This run uses the ASAP7 PDK with modified .lib files. The gates' delay, capacitance and power values were changed, so the results differ from those of the original ASAP7. The other PDK files (.lef, .gds, wire RC) are unchanged.

<file path="src/rtl/fpu_req_sequencer_if.sv">
// Request/ALU/response bundle for the FPU request sequencer.
// slave is the sequencer's view; master is the requester/ALU/consumer side.
interface fpu_req_sequencer_if;
   logic        req_valid;
   logic        req_ready;
   logic [1:0]  req_oper;
   logic [31:0] req_a;
   logic [31:0] req_b;
   logic [31:0] input1;
   logic [31:0] input2;
   logic [1:0]  oper;
   logic [31:0] result;
   logic        overflow;
   logic        underflow;
   logic        exception;
   logic        rsp_valid;
   logic        rsp_ready;
   logic [31:0] rsp_result;
   logic [2:0]  rsp_flags;
   logic [1:0]  rsp_oper;

   modport slave (
      input  req_valid, req_oper, req_a, req_b, result, overflow, underflow, exception,
             rsp_ready,
      output req_ready, input1, input2, oper, rsp_valid, rsp_result, rsp_flags, rsp_oper
   );

   modport master (
      output req_valid, req_oper, req_a, req_b, result, overflow, underflow, exception,
             rsp_ready,
      input  req_ready, input1, input2, oper, rsp_valid, rsp_result, rsp_flags, rsp_oper
   );
endinterface

</file>
<file path="src/rtl/fpu_req_sequencer.sv">
// Sequences one request at a time through a combinational FPU: holds operands for
// SETTLE_CYCLES edges, captures result and flags, then holds the response until taken.
module fpu_req_sequencer #(
   parameter int unsigned SETTLE_CYCLES = 2,
   parameter int unsigned CNT_W         = 8
) (
   input  logic                  clk,
   input  logic                  rst_n,
   fpu_req_sequencer_if.slave    bus,
   output logic [CNT_W-1:0]      exc_count
);

   typedef enum logic [1:0] {StIdle, StSettle, StResp} state_e;

   state_e            state_q, state_d;
   logic [3:0]        cnt_q, cnt_d;
   logic [31:0]       input1_q, input1_d;
   logic [31:0]       input2_q, input2_d;
   logic [1:0]        oper_q, oper_d;
   logic [1:0]        rsp_oper_q, rsp_oper_d;
   logic [31:0]       rsp_result_q, rsp_result_d;
   logic [2:0]        rsp_flags_q, rsp_flags_d;
   logic              rsp_valid_q, rsp_valid_d;
   logic [CNT_W-1:0]  exc_count_q, exc_count_d;
   logic [2:0]        alu_flags;

   assign alu_flags = {bus.exception, bus.overflow, bus.underflow};

   always_comb begin
      state_d      = state_q;
      cnt_d        = cnt_q;
      input1_d     = input1_q;
      input2_d     = input2_q;
      oper_d       = oper_q;
      rsp_oper_d   = rsp_oper_q;
      rsp_result_d = rsp_result_q;
      rsp_flags_d  = rsp_flags_q;
      rsp_valid_d  = rsp_valid_q;
      exc_count_d  = exc_count_q;
      unique case (state_q)
         StIdle: begin
            if (bus.req_valid) begin
               input1_d   = bus.req_a;
               input2_d   = bus.req_b;
               oper_d     = bus.req_oper;
               rsp_oper_d = bus.req_oper;
               cnt_d      = 4'(SETTLE_CYCLES - 1);
               state_d    = StSettle;
            end
         end
         StSettle: begin
            if (cnt_q != 4'd0) begin
               cnt_d = cnt_q - 4'd1;
            end else begin
               rsp_result_d = bus.result;
               rsp_flags_d  = alu_flags;
               rsp_valid_d  = 1'b1;
               // Saturate rather than wrap so a long error burst stays visible.
               if ((|alu_flags) && (exc_count_q != '1)) begin
                  exc_count_d = exc_count_q + CNT_W'(1);
               end
               state_d = StResp;
            end
         end
         StResp: begin
            if (bus.rsp_ready) begin
               rsp_valid_d = 1'b0;
               state_d     = StIdle;
            end
         end
         default: state_d = StIdle;
      endcase
   end

   always_ff @(posedge clk or negedge rst_n) begin
      if (!rst_n) begin
         state_q      <= StIdle;
         cnt_q        <= 4'd0;
         input1_q     <= 32'd0;
         input2_q     <= 32'd0;
         oper_q       <= 2'd0;
         rsp_oper_q   <= 2'd0;
         rsp_result_q <= 32'd0;
         rsp_flags_q  <= 3'd0;
         rsp_valid_q  <= 1'b0;
         exc_count_q  <= '0;
      end else begin
         state_q      <= state_d;
         cnt_q        <= cnt_d;
         input1_q     <= input1_d;
         input2_q     <= input2_d;
         oper_q       <= oper_d;
         rsp_oper_q   <= rsp_oper_d;
         rsp_result_q <= rsp_result_d;
         rsp_flags_q  <= rsp_flags_d;
         rsp_valid_q  <= rsp_valid_d;
         exc_count_q  <= exc_count_d;
      end
   end

   // Ready is held low while reset is asserted, not just after the first edge.
   assign bus.req_ready  = rst_n && (state_q == StIdle);
   assign bus.input1     = input1_q;
   assign bus.input2     = input2_q;
   assign bus.oper       = oper_q;
   assign bus.rsp_valid  = rsp_valid_q;
   assign bus.rsp_result = rsp_result_q;
   assign bus.rsp_flags  = rsp_flags_q;
   assign bus.rsp_oper   = rsp_oper_q;
   assign exc_count      = exc_count_q;

endmodule

</file>
<file path="src/flat_wrapper.sv">
// flat-port wrapper written by rule: the top's interface ports become plain ports
module fpu_req_sequencer_flat 
#(
   parameter int unsigned SETTLE_CYCLES = 2,
   parameter int unsigned CNT_W         = 8
)
  (clk, rst_n, exc_count, bus_req_valid, bus_req_oper, bus_req_a, bus_req_b, bus_result, bus_overflow, bus_underflow, bus_exception, bus_rsp_ready, bus_req_ready, bus_input1, bus_input2, bus_oper, bus_rsp_valid, bus_rsp_result, bus_rsp_flags, bus_rsp_oper);
  fpu_req_sequencer_if bus_i ();
  input  logic clk;
  input  logic rst_n;
  output logic [CNT_W-1:0] exc_count;
  input wire logic [$bits(bus_i.req_valid)-1:0] bus_req_valid;
  input wire logic [$bits(bus_i.req_oper)-1:0] bus_req_oper;
  input wire logic [$bits(bus_i.req_a)-1:0] bus_req_a;
  input wire logic [$bits(bus_i.req_b)-1:0] bus_req_b;
  input wire logic [$bits(bus_i.result)-1:0] bus_result;
  input wire logic [$bits(bus_i.overflow)-1:0] bus_overflow;
  input wire logic [$bits(bus_i.underflow)-1:0] bus_underflow;
  input wire logic [$bits(bus_i.exception)-1:0] bus_exception;
  input wire logic [$bits(bus_i.rsp_ready)-1:0] bus_rsp_ready;
  output wire logic [$bits(bus_i.req_ready)-1:0] bus_req_ready;
  output wire logic [$bits(bus_i.input1)-1:0] bus_input1;
  output wire logic [$bits(bus_i.input2)-1:0] bus_input2;
  output wire logic [$bits(bus_i.oper)-1:0] bus_oper;
  output wire logic [$bits(bus_i.rsp_valid)-1:0] bus_rsp_valid;
  output wire logic [$bits(bus_i.rsp_result)-1:0] bus_rsp_result;
  output wire logic [$bits(bus_i.rsp_flags)-1:0] bus_rsp_flags;
  output wire logic [$bits(bus_i.rsp_oper)-1:0] bus_rsp_oper;
  assign bus_i.req_valid = bus_req_valid;
  assign bus_i.req_oper = bus_req_oper;
  assign bus_i.req_a = bus_req_a;
  assign bus_i.req_b = bus_req_b;
  assign bus_i.result = bus_result;
  assign bus_i.overflow = bus_overflow;
  assign bus_i.underflow = bus_underflow;
  assign bus_i.exception = bus_exception;
  assign bus_i.rsp_ready = bus_rsp_ready;
  assign bus_req_ready = bus_i.req_ready;
  assign bus_input1 = bus_i.input1;
  assign bus_input2 = bus_i.input2;
  assign bus_oper = bus_i.oper;
  assign bus_rsp_valid = bus_i.rsp_valid;
  assign bus_rsp_result = bus_i.rsp_result;
  assign bus_rsp_flags = bus_i.rsp_flags;
  assign bus_rsp_oper = bus_i.rsp_oper;
  fpu_req_sequencer #(.SETTLE_CYCLES(SETTLE_CYCLES), .CNT_W(CNT_W)) u_core (.clk(clk), .rst_n(rst_n), .bus(bus_i), .exc_count(exc_count));
endmodule
</file>
<file path="config.mk">
export PLATFORM = asap7
export DESIGN_NAME = fpu_req_sequencer_flat
export DESIGN_NICKNAME = d
export VERILOG_FILES = /design/src/rtl/fpu_req_sequencer_if.sv /design/src/rtl/fpu_req_sequencer.sv /design/src/flat_wrapper.sv
export SDC_FILE = /design/constraint.sdc
export NUM_CORES = 1
export LEC_CHECK = 0
export ABC_AREA = 0
export BUFFER_PORTS_ARGS = -buffer_cell BUFx4_ASAP7_75t_R
export CAP_MARGIN = 0
export CORE_MARGIN = 1
export CORE_UTILIZATION = 55
export CORNER = TC
export DETAILED_ROUTE_END_ITERATION = 8
export GPL_ROUTABILITY_DRIVEN = 0
export GPL_TIMING_DRIVEN = 0
export PLACE_DENSITY = 0.88
export SKIP_LAST_GASP = 1
export SLEW_MARGIN = 20
export SYNTH_ARGS = -nofsm -noshare
export SYNTH_HDL_FRONTEND = slang
export SYNTH_SLANG_ARGS = --single-unit
export TC_NLDM_LIB_FILES = /design/modified/asap7sc7p5t_AO_RVT_TT_nldm_211120.lib /design/modified/asap7sc7p5t_INVBUF_RVT_TT_nldm_220122.lib /design/modified/asap7sc7p5t_OA_RVT_TT_nldm_211120.lib /design/modified/asap7sc7p5t_SIMPLE_RVT_TT_nldm_211120.lib /design/modified/asap7sc7p5t_SEQ_RVT_TT_nldm_220123.lib
</file>
<file path="constraint.sdc">
# times in ps, capacitances in fF
create_clock -name clk -period 870 [get_ports clk]
set_input_delay 174 -clock clk [delete_from_list [all_inputs] [get_ports clk]]
set_output_delay 174 -clock clk [all_outputs]
set_load 1 [all_outputs]
</file>
<file path="asap7_excerpts/config.mk">
# Excerpt of asap7/config.mk
# A value set with ?= is a default, which the design's own settings replace.
export DONT_USE_CELLS          = *x1p*_ASAP7* *xp*_ASAP7*
export DONT_USE_CELLS          += SDF* ICG*
export PLACE_DENSITY ?= 0.60
export MIN_ROUTING_LAYER       ?= M2
export MIN_CLK_ROUTING_LAYER   ?= M4
export MAX_ROUTING_LAYER       ?= M7
</file>
<file path="asap7_excerpts/tech.lef">
# Excerpt of asap7/lef/asap7_tech_1x_201209.lef
LAYER M1
  TYPE ROUTING ;
  DIRECTION VERTICAL ;
  PITCH 0.036 ;
  WIDTH 0.018 ;
END M1
LAYER M2
  TYPE ROUTING ;
  DIRECTION HORIZONTAL ;
  WIDTH 0.018 ;
  PITCH 0.045 0.036 ;
END M2
LAYER M3
  TYPE ROUTING ;
  DIRECTION VERTICAL ;
  PITCH 0.036 ;
  WIDTH 0.018 ;
END M3
LAYER M4
  TYPE ROUTING ;
  DIRECTION HORIZONTAL ;
  PITCH 0.048 ;
  WIDTH 0.024 ;
END M4
LAYER M5
  TYPE ROUTING ;
  DIRECTION VERTICAL ;
  PITCH 0.048 ;
  WIDTH 0.024 ;
END M5
LAYER M6
  TYPE ROUTING ;
  DIRECTION HORIZONTAL ;
  PITCH 0.064 ;
  WIDTH 0.032 ;
END M6
LAYER M7
  TYPE ROUTING ;
  DIRECTION VERTICAL ;
  PITCH 0.064 ;
  WIDTH 0.032 ;
  TYPE ROUTING ;
  DIRECTION VERTICAL ;
END M7
# Excerpt of asap7/lef/asap7sc7p5t_28_R_1x_220121a.lef
SITE asap7sc7p5t
  CLASS CORE ;
  SIZE 0.054 BY 0.270 ;
END asap7sc7p5t
</file>
<file path="asap7_excerpts/setRC.tcl">
# Excerpt of asap7/setRC.tcl
# kohm/um and fF/um, for estimates until the routed wires are extracted.
set_layer_rc -layer M2 -resistance 4.62311E-02 -capacitance 1.84542E-01
set_layer_rc -layer M3 -resistance 3.63251E-02 -capacitance 1.53955E-01
set_layer_rc -layer M4 -resistance 2.03083E-02 -capacitance 1.89434E-01
set_layer_rc -layer M5 -resistance 1.93005E-02 -capacitance 1.71593E-01
set_layer_rc -layer M6 -resistance 1.18619E-02 -capacitance 1.76146E-01
set_layer_rc -layer M7 -resistance 1.25311E-02 -capacitance 1.47030E-01
set_wire_rc -signal -resistance 3.23151E-02 -capacitance 1.73323E-01
set_wire_rc -clock -resistance 5.13971E-02 -capacitance 1.44549E-01
</file>
<file path="asap7_excerpts/modified/cells.lib">
/* modified .lib: these are not the original PDK's values */
/* An excerpt, not the whole library; the values are the modified ones that the flow read. Cells:
   for some kinds of gate, the type with the most total area after synthesis. Some cells of the
   worst setup path after layout are included. Delay tables are given for some arcs of that path,
   cut to the rows and columns near its slews and loads. Further tables are examples, with their
   first few index points only. Units and nominal conditions, the same in each file, are given once.
   Other cells, attributes and tables are omitted. */
/* /design/modified/asap7sc7p5t_AO_RVT_TT_nldm_211120.lib (modified) */
library (asap7sc7p5t_AO_RVT_TT_nldm_211120) {
  delay_model : table_lookup;
  capacitive_load_unit (1,ff);
  leakage_power_unit : "1pW";
  time_unit : "1ps";
  voltage_unit : "1V";
  nom_voltage : 0.7;
  lu_table_template (delay_template_7x7_x1) {
    variable_1 : input_net_transition;
    variable_2 : total_output_net_capacitance;
  }
  power_lut_template (power_template_7x7_x1) {
    variable_1 : input_transition_time;
    variable_2 : total_output_net_capacitance;
  }
  cell (AO21x1_ASAP7_75t_R) {
    area : 0.08748;
    leakage_power () {
      value : 77.6531;
    }
    pin (Y) {
      direction : output;
      function : "(A1 * A2) + (B)";
      timing () {
        related_pin : "A1";
        timing_sense : positive_unate;
        timing_type : combinational;
        cell_rise (delay_template_7x7_x1) {
          index_1 ("5, 10, 20");
          index_2 ("0.72, 1.44");
          values ( \
            "24.7379, 29.5933", \
            "26.3816, 31.2347", \
            "29.401, 34.2592" \
          );
        }
      }
      internal_power () {
        related_pin : "B";
        when : "(!A1 * !A2)";
        rise_power (power_template_7x7_x1) {
          index_1 ("5, 10");
          index_2 ("0.72, 1.44");
          values ( \
            "0.129372, 0.134561", \
            "0.124047, 0.128943" \
          );
        }
      }
    }
    pin (A1) {
      direction : input;
      capacitance : 0.695031;
    }
    pin (A2) {
      direction : input;
      capacitance : 0.712525;
    }
    pin (B) {
      direction : input;
      capacitance : 0.713421;
    }
  }
}
/* /design/modified/asap7sc7p5t_INVBUF_RVT_TT_nldm_220122.lib (modified) */
library (asap7sc7p5t_INVBUF_RVT_TT_nldm_211120) {
  lu_table_template (delay_template_7x7_x1) {
    variable_1 : input_net_transition;
    variable_2 : total_output_net_capacitance;
  }
  cell (BUFx16f_ASAP7_75t_R) {
    area : 0.32076;
    pin (Y) {
      direction : output;
      function : "A";
      timing () {
        related_pin : "A";
        timing_sense : positive_unate;
        timing_type : combinational;
        cell_fall (delay_template_7x7_x1) {
          index_1 ("40, 80");
          index_2 ("23.04, 46.08, 92.16");
          values ( \
            "51.4895, 59.8861, 75.0748", \
            "65.4376, 74.119, 89.537" \
          );
        }
      }
    }
    pin (A) {
      direction : input;
      capacitance : 2.34187;
    }
  }
  cell (BUFx24_ASAP7_75t_R) {
    area : 0.4374;
    pin (Y) {
      direction : output;
      function : "A";
      timing () {
        related_pin : "A";
        timing_sense : positive_unate;
        timing_type : combinational;
        cell_fall (delay_template_7x7_x1) {
          index_1 ("10, 20");
          index_2 ("23.04, 46.08");
          values ( \
            "41.9073, 49.2021", \
            "46.9664, 54.3144" \
          );
        }
      }
    }
    pin (A) {
      direction : input;
      capacitance : 2.35026;
    }
  }
  cell (BUFx2_ASAP7_75t_R) {
    area : 0.0729;
    leakage_power () {
      value : 58.6632;
    }
    pin (Y) {
      direction : output;
      function : "A";
    }
    pin (A) {
      direction : input;
      capacitance : 0.534279;
    }
  }
  cell (BUFx4_ASAP7_75t_R) {
    area : 0.10206;
    pin (Y) {
      direction : output;
      function : "A";
      timing () {
        related_pin : "A";
        timing_sense : positive_unate;
        timing_type : combinational;
        cell_fall (delay_template_7x7_x1) {
          index_1 ("10, 20");
          index_2 ("2.88, 5.76");
          values ( \
            "39.6096, 44.7574", \
            "44.691, 49.8565" \
          );
        }
      }
    }
    pin (A) {
      direction : input;
      capacitance : 0.538751;
    }
  }
  cell (BUFx5_ASAP7_75t_R) {
    area : 0.11664;
    pin (Y) {
      direction : output;
      function : "A";
      timing () {
        related_pin : "A";
        timing_sense : positive_unate;
        timing_type : combinational;
        cell_fall (delay_template_7x7_x1) {
          index_1 ("5, 10");
          index_2 ("2.88, 5.76");
          values ( \
            "31.6363, 35.8172", \
            "34.0099, 38.157" \
          );
        }
      }
    }
    pin (A) {
      direction : input;
      capacitance : 0.629797;
    }
  }
  cell (INVx1_ASAP7_75t_R) {
    area : 0.04374;
    leakage_power () {
      value : 33.7648;
    }
    pin (Y) {
      direction : output;
      function : "!A";
      timing () {
        related_pin : "A";
        timing_sense : negative_unate;
        timing_type : combinational;
        cell_rise (delay_template_7x7_x1) {
          index_1 ("5, 10, 20");
          index_2 ("0.72, 1.44");
          values ( \
            "8.91022, 12.6952", \
            "11.2222, 14.9845", \
            "14.9552, 19.6965" \
          );
        }
      }
    }
    pin (A) {
      direction : input;
      capacitance : 0.694319;
    }
  }
}
/* /design/modified/asap7sc7p5t_OA_RVT_TT_nldm_211120.lib (modified) */
library (asap7sc7p5t_OA_RVT_TT_nldm_211120) {
  lu_table_template (delay_template_7x7_x1) {
    variable_1 : input_net_transition;
    variable_2 : total_output_net_capacitance;
  }
  cell (OA21x2_ASAP7_75t_R) {
    area : 0.10206;
    leakage_power () {
      value : 96.0239;
    }
    pin (Y) {
      direction : output;
      function : "(A1 * B) + (A2 * B)";
      timing () {
        related_pin : "A1";
        timing_sense : positive_unate;
        timing_type : combinational;
        cell_rise (delay_template_7x7_x1) {
          index_1 ("5, 10, 20");
          index_2 ("1.44, 2.88");
          values ( \
            "34.2869, 40.2817", \
            "36.7591, 42.7498", \
            "42.1401, 48.0398" \
          );
        }
      }
    }
    pin (A1) {
      direction : input;
      capacitance : 0.64898;
    }
    pin (A2) {
      direction : input;
      capacitance : 0.684322;
    }
    pin (B) {
      direction : input;
      capacitance : 0.670005;
    }
  }
}
/* /design/modified/asap7sc7p5t_SIMPLE_RVT_TT_nldm_211120.lib (modified) */
library (asap7sc7p5t_SIMPLE_RVT_TT_nldm_211120) {
  lu_table_template (delay_template_7x7_x1) {
    variable_1 : input_net_transition;
    variable_2 : total_output_net_capacitance;
  }
  power_lut_template (power_template_7x7_x1) {
    variable_1 : input_transition_time;
    variable_2 : total_output_net_capacitance;
  }
  cell (AND2x2_ASAP7_75t_R) {
    area : 0.08748;
    leakage_power () {
      value : 61.4123;
    }
    pin (Y) {
      direction : output;
      function : "(A * B)";
      internal_power () {
        related_pin : "B";
        rise_power (power_template_7x7_x1) {
          index_1 ("5, 10");
          index_2 ("1.44, 2.88, 5.76");
          values ( \
            "0.187354, 0.195836, 0.204521", \
            "0.183735, 0.192124, 0.201008" \
          );
        }
      }
    }
    pin (A) {
      direction : input;
      capacitance : 0.507492;
    }
    pin (B) {
      direction : input;
      capacitance : 0.552638;
    }
  }
  cell (AND3x1_ASAP7_75t_R) {
    area : 0.08748;
    pin (Y) {
      direction : output;
      function : "(A * B * C)";
      timing () {
        related_pin : "C";
        timing_sense : positive_unate;
        timing_type : combinational;
        cell_fall (delay_template_7x7_x1) {
          index_1 ("40, 80");
          index_2 ("0.72, 1.44");
          values ( \
            "28.3156, 31.3645", \
            "36.5603, 39.7665" \
          );
        }
      }
    }
    pin (A) {
      direction : input;
      capacitance : 0.619243;
    }
    pin (B) {
      direction : input;
      capacitance : 0.580666;
    }
    pin (C) {
      direction : input;
      capacitance : 0.579904;
    }
  }
  cell (NAND2x2_ASAP7_75t_R) {
    area : 0.1458;
    leakage_power () {
      value : 109.483;
    }
    pin (Y) {
      direction : output;
      function : "(!A) + (!B)";
      timing () {
        related_pin : "A";
        timing_sense : negative_unate;
        timing_type : combinational;
        cell_rise (delay_template_7x7_x1) {
          index_1 ("5, 10, 20");
          index_2 ("1.44, 2.88");
          values ( \
            "14.7404, 19.0821", \
            "17.1621, 21.4446", \
            "22.3739, 26.7267" \
          );
        }
      }
    }
    pin (A) {
      direction : input;
      capacitance : 2.46022;
    }
    pin (B) {
      direction : input;
      capacitance : 2.61059;
    }
  }
  cell (NOR2x1_ASAP7_75t_R) {
    area : 0.08748;
    leakage_power () {
      value : 56.6233;
    }
    pin (Y) {
      direction : output;
      function : "(!A * !B)";
      timing () {
        related_pin : "A";
        timing_sense : negative_unate;
        timing_type : combinational;
        cell_rise (delay_template_7x7_x1) {
          index_1 ("5, 10");
          index_2 ("0.72, 1.44");
          values ( \
            "15.7635, 20.5287", \
            "18.3173, 23.1201" \
          );
        }
      }
    }
    pin (A) {
      direction : input;
      capacitance : 0.921251;
    }
    pin (B) {
      direction : input;
      capacitance : 0.935806;
    }
  }
  cell (OR3x1_ASAP7_75t_R) {
    area : 0.08748;
    leakage_power () {
      value : 45.4418;
    }
    pin (Y) {
      direction : output;
      function : "(A) + (B) + (C)";
      timing () {
        related_pin : "A";
        timing_sense : positive_unate;
        timing_type : combinational;
        cell_rise (delay_template_7x7_x1) {
          index_1 ("5, 10");
          index_2 ("0.72, 1.44");
          values ( \
            "16.2317, 19.9653", \
            "18.2761, 22.0026" \
          );
        }
      }
    }
    pin (A) {
      direction : input;
      capacitance : 0.621084;
    }
    pin (B) {
      direction : input;
      capacitance : 0.580715;
    }
    pin (C) {
      direction : input;
      capacitance : 0.581015;
    }
  }
  cell (TIEHIx1_ASAP7_75t_R) {
    area : 0.04374;
    leakage_power () {
      value : 0.543636;
    }
    pin (H) {
      direction : output;
      function : "1";
    }
  }
  cell (XNOR2x2_ASAP7_75t_R) {
    area : 0.16038;
    leakage_power () {
      value : 115.903;
    }
    pin (Y) {
      direction : output;
      function : "(A * B) + (!A * !B)";
      timing () {
        related_pin : "A";
        timing_sense : positive_unate;
        timing_type : combinational;
        when : "B";
        cell_rise (delay_template_7x7_x1) {
          index_1 ("5, 10, 20");
          index_2 ("1.44, 2.88");
          values ( \
            "33.5162, 39.1725", \
            "35.2833, 40.9389", \
            "38.7241, 44.361" \
          );
        }
      }
    }
    pin (A) {
      direction : input;
      capacitance : 1.30336;
    }
    pin (B) {
      direction : input;
      capacitance : 1.26007;
    }
  }
}
/* /design/modified/asap7sc7p5t_SEQ_RVT_TT_nldm_220123.lib (modified) */
library (asap7sc7p5t_SEQ_RVT_TT_nldm_220123) {
  lu_table_template (delay_template_7x7) {
    variable_1 : input_net_transition;
    variable_2 : total_output_net_capacitance;
  }
  power_lut_template (passive_power_template_7x1) {
    variable_1 : input_transition_time;
  }
  cell (DFFASRHQNx1_ASAP7_75t_R) {
    area : 0.37908;
    leakage_power () {
      value : 115.422;
    }
    pin (QN) {
      direction : output;
      function : "IQN";
      timing () {
        related_pin : "CLK";
        timing_sense : non_unate;
        timing_type : rising_edge;
        cell_rise (delay_template_7x7) {
          index_1 ("5, 10");
          index_2 ("0.72, 1.44, 2.88");
          values ( \
            "101.546, 111.816, 128.703", \
            "104.961, 115.227, 132.126" \
          );
        }
      }
    }
    pin (CLK) {
      direction : input;
      capacitance : 0.430496;
      internal_power () {
        when : "(!D * !RESETN * !SETN * !QN)";
        rise_power (passive_power_template_7x1) {
          index_1 ("5, 10");
          values ( \
            "0.3845, 0.380316" \
          );
        }
      }
    }
    pin (D) {
      direction : input;
      capacitance : 0.522361;
    }
    pin (RESETN) {
      direction : input;
      capacitance : 0.688005;
    }
    pin (SETN) {
      direction : input;
      capacitance : 1.00389;
    }
    ff (IQN,IQNN) {
      clear : "!SETN";
      clocked_on : "CLK";
      next_state : "!D";
      preset : "!RESETN";
    }
  }
}
</file>
Results with the modified .lib:
After elaboration in Yosys (flattened, before gate mapping):

Index checks and enable logic that the tools add are counted.

* word-level logic and storage cells: 42
* flip-flop bits (word level): 116
* output and inout port bits: 113

* bitwise operators: 1
* $add $sub $neg: 2
* muxes and demuxes: 10
* equal/unequal tests: 7
* reduce and logical (&&, ||, !) cells: 13

Operator list (number)
* AND reduction 3 bit: 4
* adder 8 x 1 -> 8 bit (second input constant): 1
* two-way mux 4 bit: 2
* inequality test 8 bit (second input constant): 1
* case mux 4 bit (2 select lines): 1
* two-way mux 2 bit: 3
* inequality test 2 bit (second input constant): 3
* case mux 2 bit (3 select lines): 1
* AND reduction 2 bit: 2
* nonzero test 2 bit: 2
* nonzero test 4 bit: 1
* subtractor 4 x 1 -> 4 bit (second input constant): 1
* OR reduction 3 bit: 1
* equality test 2 x 1 -> 1 bit (second input constant): 1
* equality test 2 bit (second input constant): 1
* logical AND 1 bit: 2
* zero test 2 bit: 1
* two-way mux 1 bit: 2
* inequality test 2 x 1 -> 1 bit (second input constant): 1
* case mux 1 bit (2 select lines): 1
* inverter 1 bit: 1

Depth between registers and ports, before layout:

* depth after elaboration: 3
* depth in mapped cells: 6

Least setup slack after synthesis:

No wires, ideal clock.

* path type: register -> register
* start: reg u_core.exc_count_q[1], in the netlist u_core.exc_count[1]
* end: reg u_core.exc_count_q[5], in the netlist u_core.exc_count[5]
* period minus slack after synthesis: 428.5 ps
* data arrival time: 379.2 ps
* setup slack: 441.5 ps
* path buffers: 0
* cell stages (with the launch flop): 5
* setup time: 49.2 ps
* cell sequence: DFFASRHQNx1 > OR4x2 > OR4x2 > NAND2x2 > OA31x2

* word-level cells in the longest chain between the ends: 3

RTL lines
* start: declaration: RTL line fpu_req_sequencer.sv:24 `logic [CNT_W-1:0] exc_count_q, exc_count_d;`
* start signal: assignment: RTL line fpu_req_sequencer.sv:97 `exc_count_q <= exc_count_d;`
* branches (longest 3 deep; another with adder 8 x 1 -> 8 bit)

Several ways; the timed one is not identified.
A chain may end at the register's enable or synchronous reset.

Worst setup path in the final report:

* start: in rst_n
* end: out bus_req_ready

* word-level cells in the longest chain between the ends: 1

RTL lines
* start: declaration: RTL line flat_wrapper.sv:10 `input logic rst_n;`
* logical AND 1 bit: RTL line fpu_req_sequencer.sv:102 `assign bus.req_ready = rst_n && (state_q == StIdle);`
* end: declaration: RTL line flat_wrapper.sv:21 `output wire logic [$bits(bus_i.req_ready)-1:0] bus_req_ready;`

Every way passes these cells.

Cells and area after synthesis, for the excerpt's cell types:

Cells by type
* DFFASRHQNx1: number 116, area of all instances 43.973 um^2
* AO21x1: number 106, area of all instances 9.273 um^2
* AND2x2: number 66, area of all instances 5.774 um^2
* INVx1: number 120, area of all instances 5.249 um^2
* NOR2x1: number 38, area of all instances 3.324 um^2
* BUFx2: number 15, area of all instances 1.094 um^2
* XNOR2x2: number 5, area of all instances 0.802 um^2
* AND3x1: number 9, area of all instances 0.787 um^2
* OR3x1: number 6, area of all instances 0.525 um^2
* OA21x2: number 5, area of all instances 0.510 um^2
* NAND2x2: number 1, area of all instances 0.146 um^2
* TIEHIx1: number 1, area of all instances 0.044 um^2
* types not in the excerpt (12): number 24, area of all instances 2.726 um^2
* total: number 512, area of all instances 74.227 um^2

Worst setup path after layout, arc by arc:

Loads are pin plus wire capacitance. Wire resistance can move a delay away from a plain table lookup.

* path type: input -> output
* arrival at the input port: 174.0 ps

Arcs
* BUFx5: arc A to Y, transitions fall to fall, input wire delay 0.0 ps, input transition 0.1 ps, fanout 1, load capacitance 2.60 fF, arc delay 28.8 ps
* BUFx24: arc A to Y, transitions fall to fall, input wire delay 0.4 ps, input transition 15.1 ps, fanout 44, load capacitance 39.49 fF, arc delay 47.1 ps
* BUFx16f: arc A to Y, transitions fall to fall, input wire delay 4.3 ps, input transition 41.2 ps, fanout 35, load capacitance 29.08 fF, arc delay 49.4 ps
* AND3x1: arc C to Y, transitions fall to fall, input wire delay 11.3 ps, input transition 48.6 ps, fanout 1, load capacitance 1.23 fF, arc delay 32.2 ps
* BUFx4: arc A to Y, transitions fall to fall, input wire delay 0.2 ps, input transition 15.4 ps, fanout 1, load capacitance 1.16 fF, arc delay 39.3 ps

* data arrival time: 387.1 ps
* data required time: 696.0 ps
* setup slack: 308.9 ps

Results with the modified .lib:
==> results.toml <==
[run_status]
status = "complete, no violations"

[floorplanning]
io-pin-count = 218
initial_core_util_pct = 56.6
die_area_um2 = 185
rows = 42
coreArea_um2 = 131
dieWidth_um = 13.6
die_h_um = 13.6

[power_and_ir_drop]
power_leakage_nw = 38.8
p_seq_share_pct = 35.6
swShare_pct = 23.5
p_int_uw = 877
ir_drop_mv = 4.45
p_switching_uw = 270
combinationalPowerShare_pct = 43.5
p_per_area_nw_per_um2 = 10400
p_total_mw = 1.15
clkPwrFrac_pct = 20.9

[critical_path]
end_kind = "output pin"
cp_max_fo = 44
cp.arrival_ps = 387
cp-start-kind = "input pin"
reg2reg_depth = 4
cp.required_ps = 696
crit_type = "in -> out"

[global_routing]
gr-total-overflow = 0
track_usage_pct = 12.0
grt_first_pass_wirelength_um = 2770
grt_start_max_net_pins = 45
grt_pass1_vias = 5638

[synthesis]
ys_ff_latch = 116
yosysWarnings = 1
syn_avg_cell_area_um2 = 0.145
synth-seq-area-share_pct = 59.2
syn_inst = 512
synth.distinct_cells = 24
syn_area_um2 = 74.2

[clock_tree]
clk_path_buf_depth = 2
path_clk_slew_ps = 20
cts-resized-gates = 0
cts_setup_buffers = 0
ctsHoldBuffers = 0
cts_root_buf = "BUFx4"
cts_tree = "built"
htree_num_levels = 4
cts_buffers = 17
clock_latency_ps = 123
cts_sinks = 116

[sta]
period_minus_slack_ps = 561
rsz0062_at_grt = "false"
setup_violations = 0
final.period_utilization_pct = 64.5
tightest_slew_ps = 119
hold_viol_final = 0
slew_violations = 0
relSlewSlack_pct = 62.9
max_freq_ghz = 1.78
clock_skew_ps = 6.80
tns_ps = 0

[placement]
portBuffers = 217
dp_hpwl_um = 1380

[finish]
layout-drive-gt1-share_pct = 41.2
syn_to_final_growth_pct = 48.2
diodes = 0
nets = 971

[detailed_routing]
drc = 0
drtAntennaViolNets = 0
vias_per_cell = 5.95
wl_um = 1750
vias = 5725
drtIter0Drc = 138
drtPass1Iterations = 5
routedWlPerCell_um = 1.82

[flow_run]
cap_violations = 0

[min_path]
min_path_type = "in -> async"
critical path, stage by stage:
cell and delay (ps):
BUFx5 29, BUFx24 47, BUFx16f 49, AND3x1 32, BUFx4 39
power groups by stage:
stage | Combinational [mW] | Clock [mW] | Sequential [mW]
finish | 0.499 | 0.240 | 0.408
CTS | 0.500 | 0.241 | 0.408
global route | 0.518 | 0.247 | 0.411
floorplan | 0.259 | 0 | 0.409
detailed placement | 0.497 | 0 | 0.414
global placement | 0.489 | 0 | 0.413
through the flow:
| step | cell area (um^2) | instances | utilization [%] | setup WS (ps) | hold WS, ps |
|---|---|---|---|---|---|
| 6_report | 110 | 962 | 84.0 | 309 | 53.5 |
| 5_1_grt | 110 | 962 | 84.0 | 304 | 48.3 |
| 3_3_place_gp | 104 | 928 | 79.3 | 252 | 131 |
| 4_1_cts | 110 | 962 | 84.0 | 314 | 53.2 |
| 2_1_floorplan | 79.3 | 627 | - | 442 | 132 |
| 3_5_place_dp | 105 | 931 | 80.1 | 315 | 131 |
synthesized netlist by cell type, drive strengths merged:
cell / n / area [um^2]
OR3: 6 / 0.525
OR4: 2 / 0.233
OAI21: 1 / 0.117
OA211: 1 / 0.117
OAI22: 1 / 0.146
TIEHI: 1 / 0.0437
AND2: 66 / 5.77
NOR2: 38 / 3.32
INV: 120 / 5.25
BUF: 25 / 2.23
NAND2: 2 / 0.233
AND4: 3 / 0.321
AND3: 9 / 0.787
DFFASRHQN: 116 / 44.0
AO21: 106 / 9.27
XNOR2: 5 / 0.802
OR2: 4 / 0.350
OA21: 5 / 0.510
OA31: 1 / 0.219
per-layer routing:
metal	part of all wire [%]	wire, um	GRT usage [%]	vias to the layer above
M7	0	0	0	-
M6	0	0	0	0
M5	7.1	125	6.49	0
M4	18	312	7.63	117
M3	45	783	21.9	482
M2	30	528	24.2	2991
M1	-	-	-	2135
path summary, 6_finish.rpt:
path | from | to | slack (ps)
min | rst_n | u_core.bus.input1[20]$_DFFE_PN0P_ | 54
max | rst_n | bus_req_ready | 309
min reg2reg | u_core.bus.input2[25]$_DFFE_PN0P_ | u_core.bus.input2[25]$_DFFE_PN0P_ | 131
min in group clk | bus_result[2] | u_core.bus.rsp_result[2]$_DFFE_PN0P_ | 84
max reg2reg | u_core.exc_count[1]$_DFFE_PN0P_ | u_core.exc_count[5]$_DFFE_PN0P_ | 425
max in group asynchronous | rst_n | u_core.bus.oper[1]$_DFFE_PN0P_ | 714
sequential cells by signal, indices dropped and copies added (netlist names):
signal,count
u_core.bus.rsp_result,32
u_core.bus.oper,2
u_core.state_q,2
u_core.bus.rsp_valid,1
u_core.cnt_q,4
u_core.bus.rsp_flags,3
u_core.bus.input1,32
u_core.exc_count,8
u_core.bus.input2,32
layout by cell type, fill, tap and decap left out, types with 6 or more instances in the layout:
master and instances:
OR3x1 6, TIEHIx1 116, AO21x1 106, AND3x1 9, BUFx2 19, DFFASRHQNx1 116, NOR2x1 38, INVx1 120
AND2x2 66, BUFx4 217, BUFx10 16, BUFx8 7
layout make-up:
cell class	count	area [um^2]
Timing Repair Buffer	220	23.2
Multi-Input combinational cell	250	22.7
Clock inverter	3	0.190
Inverter	120	5.25
Buffer	25	2.23
Clock buffer	28	4.88
Tie cell	116	5.07
Fill cell	560	21.0
Sequential cell	116	44.0
Tap cell	84	2.45
kinds of logic (layout without fill, tap and decap cells):
group / count (synthesis) / in the layout / share of synthesized area (%)
flip-flops: 116 / 116 / 59.2
buffers and inverters: 145 / 396 / 10.1
AO/OA/AOI/OAI: 115 / 115 / 14.0
XOR/XNOR: 5 / 5 / 1.08
other: 1 / 116 / 0.0589
AND/OR/NAND/NOR: 130 / 130 / 15.6
(Power assumes the default switching activity.)
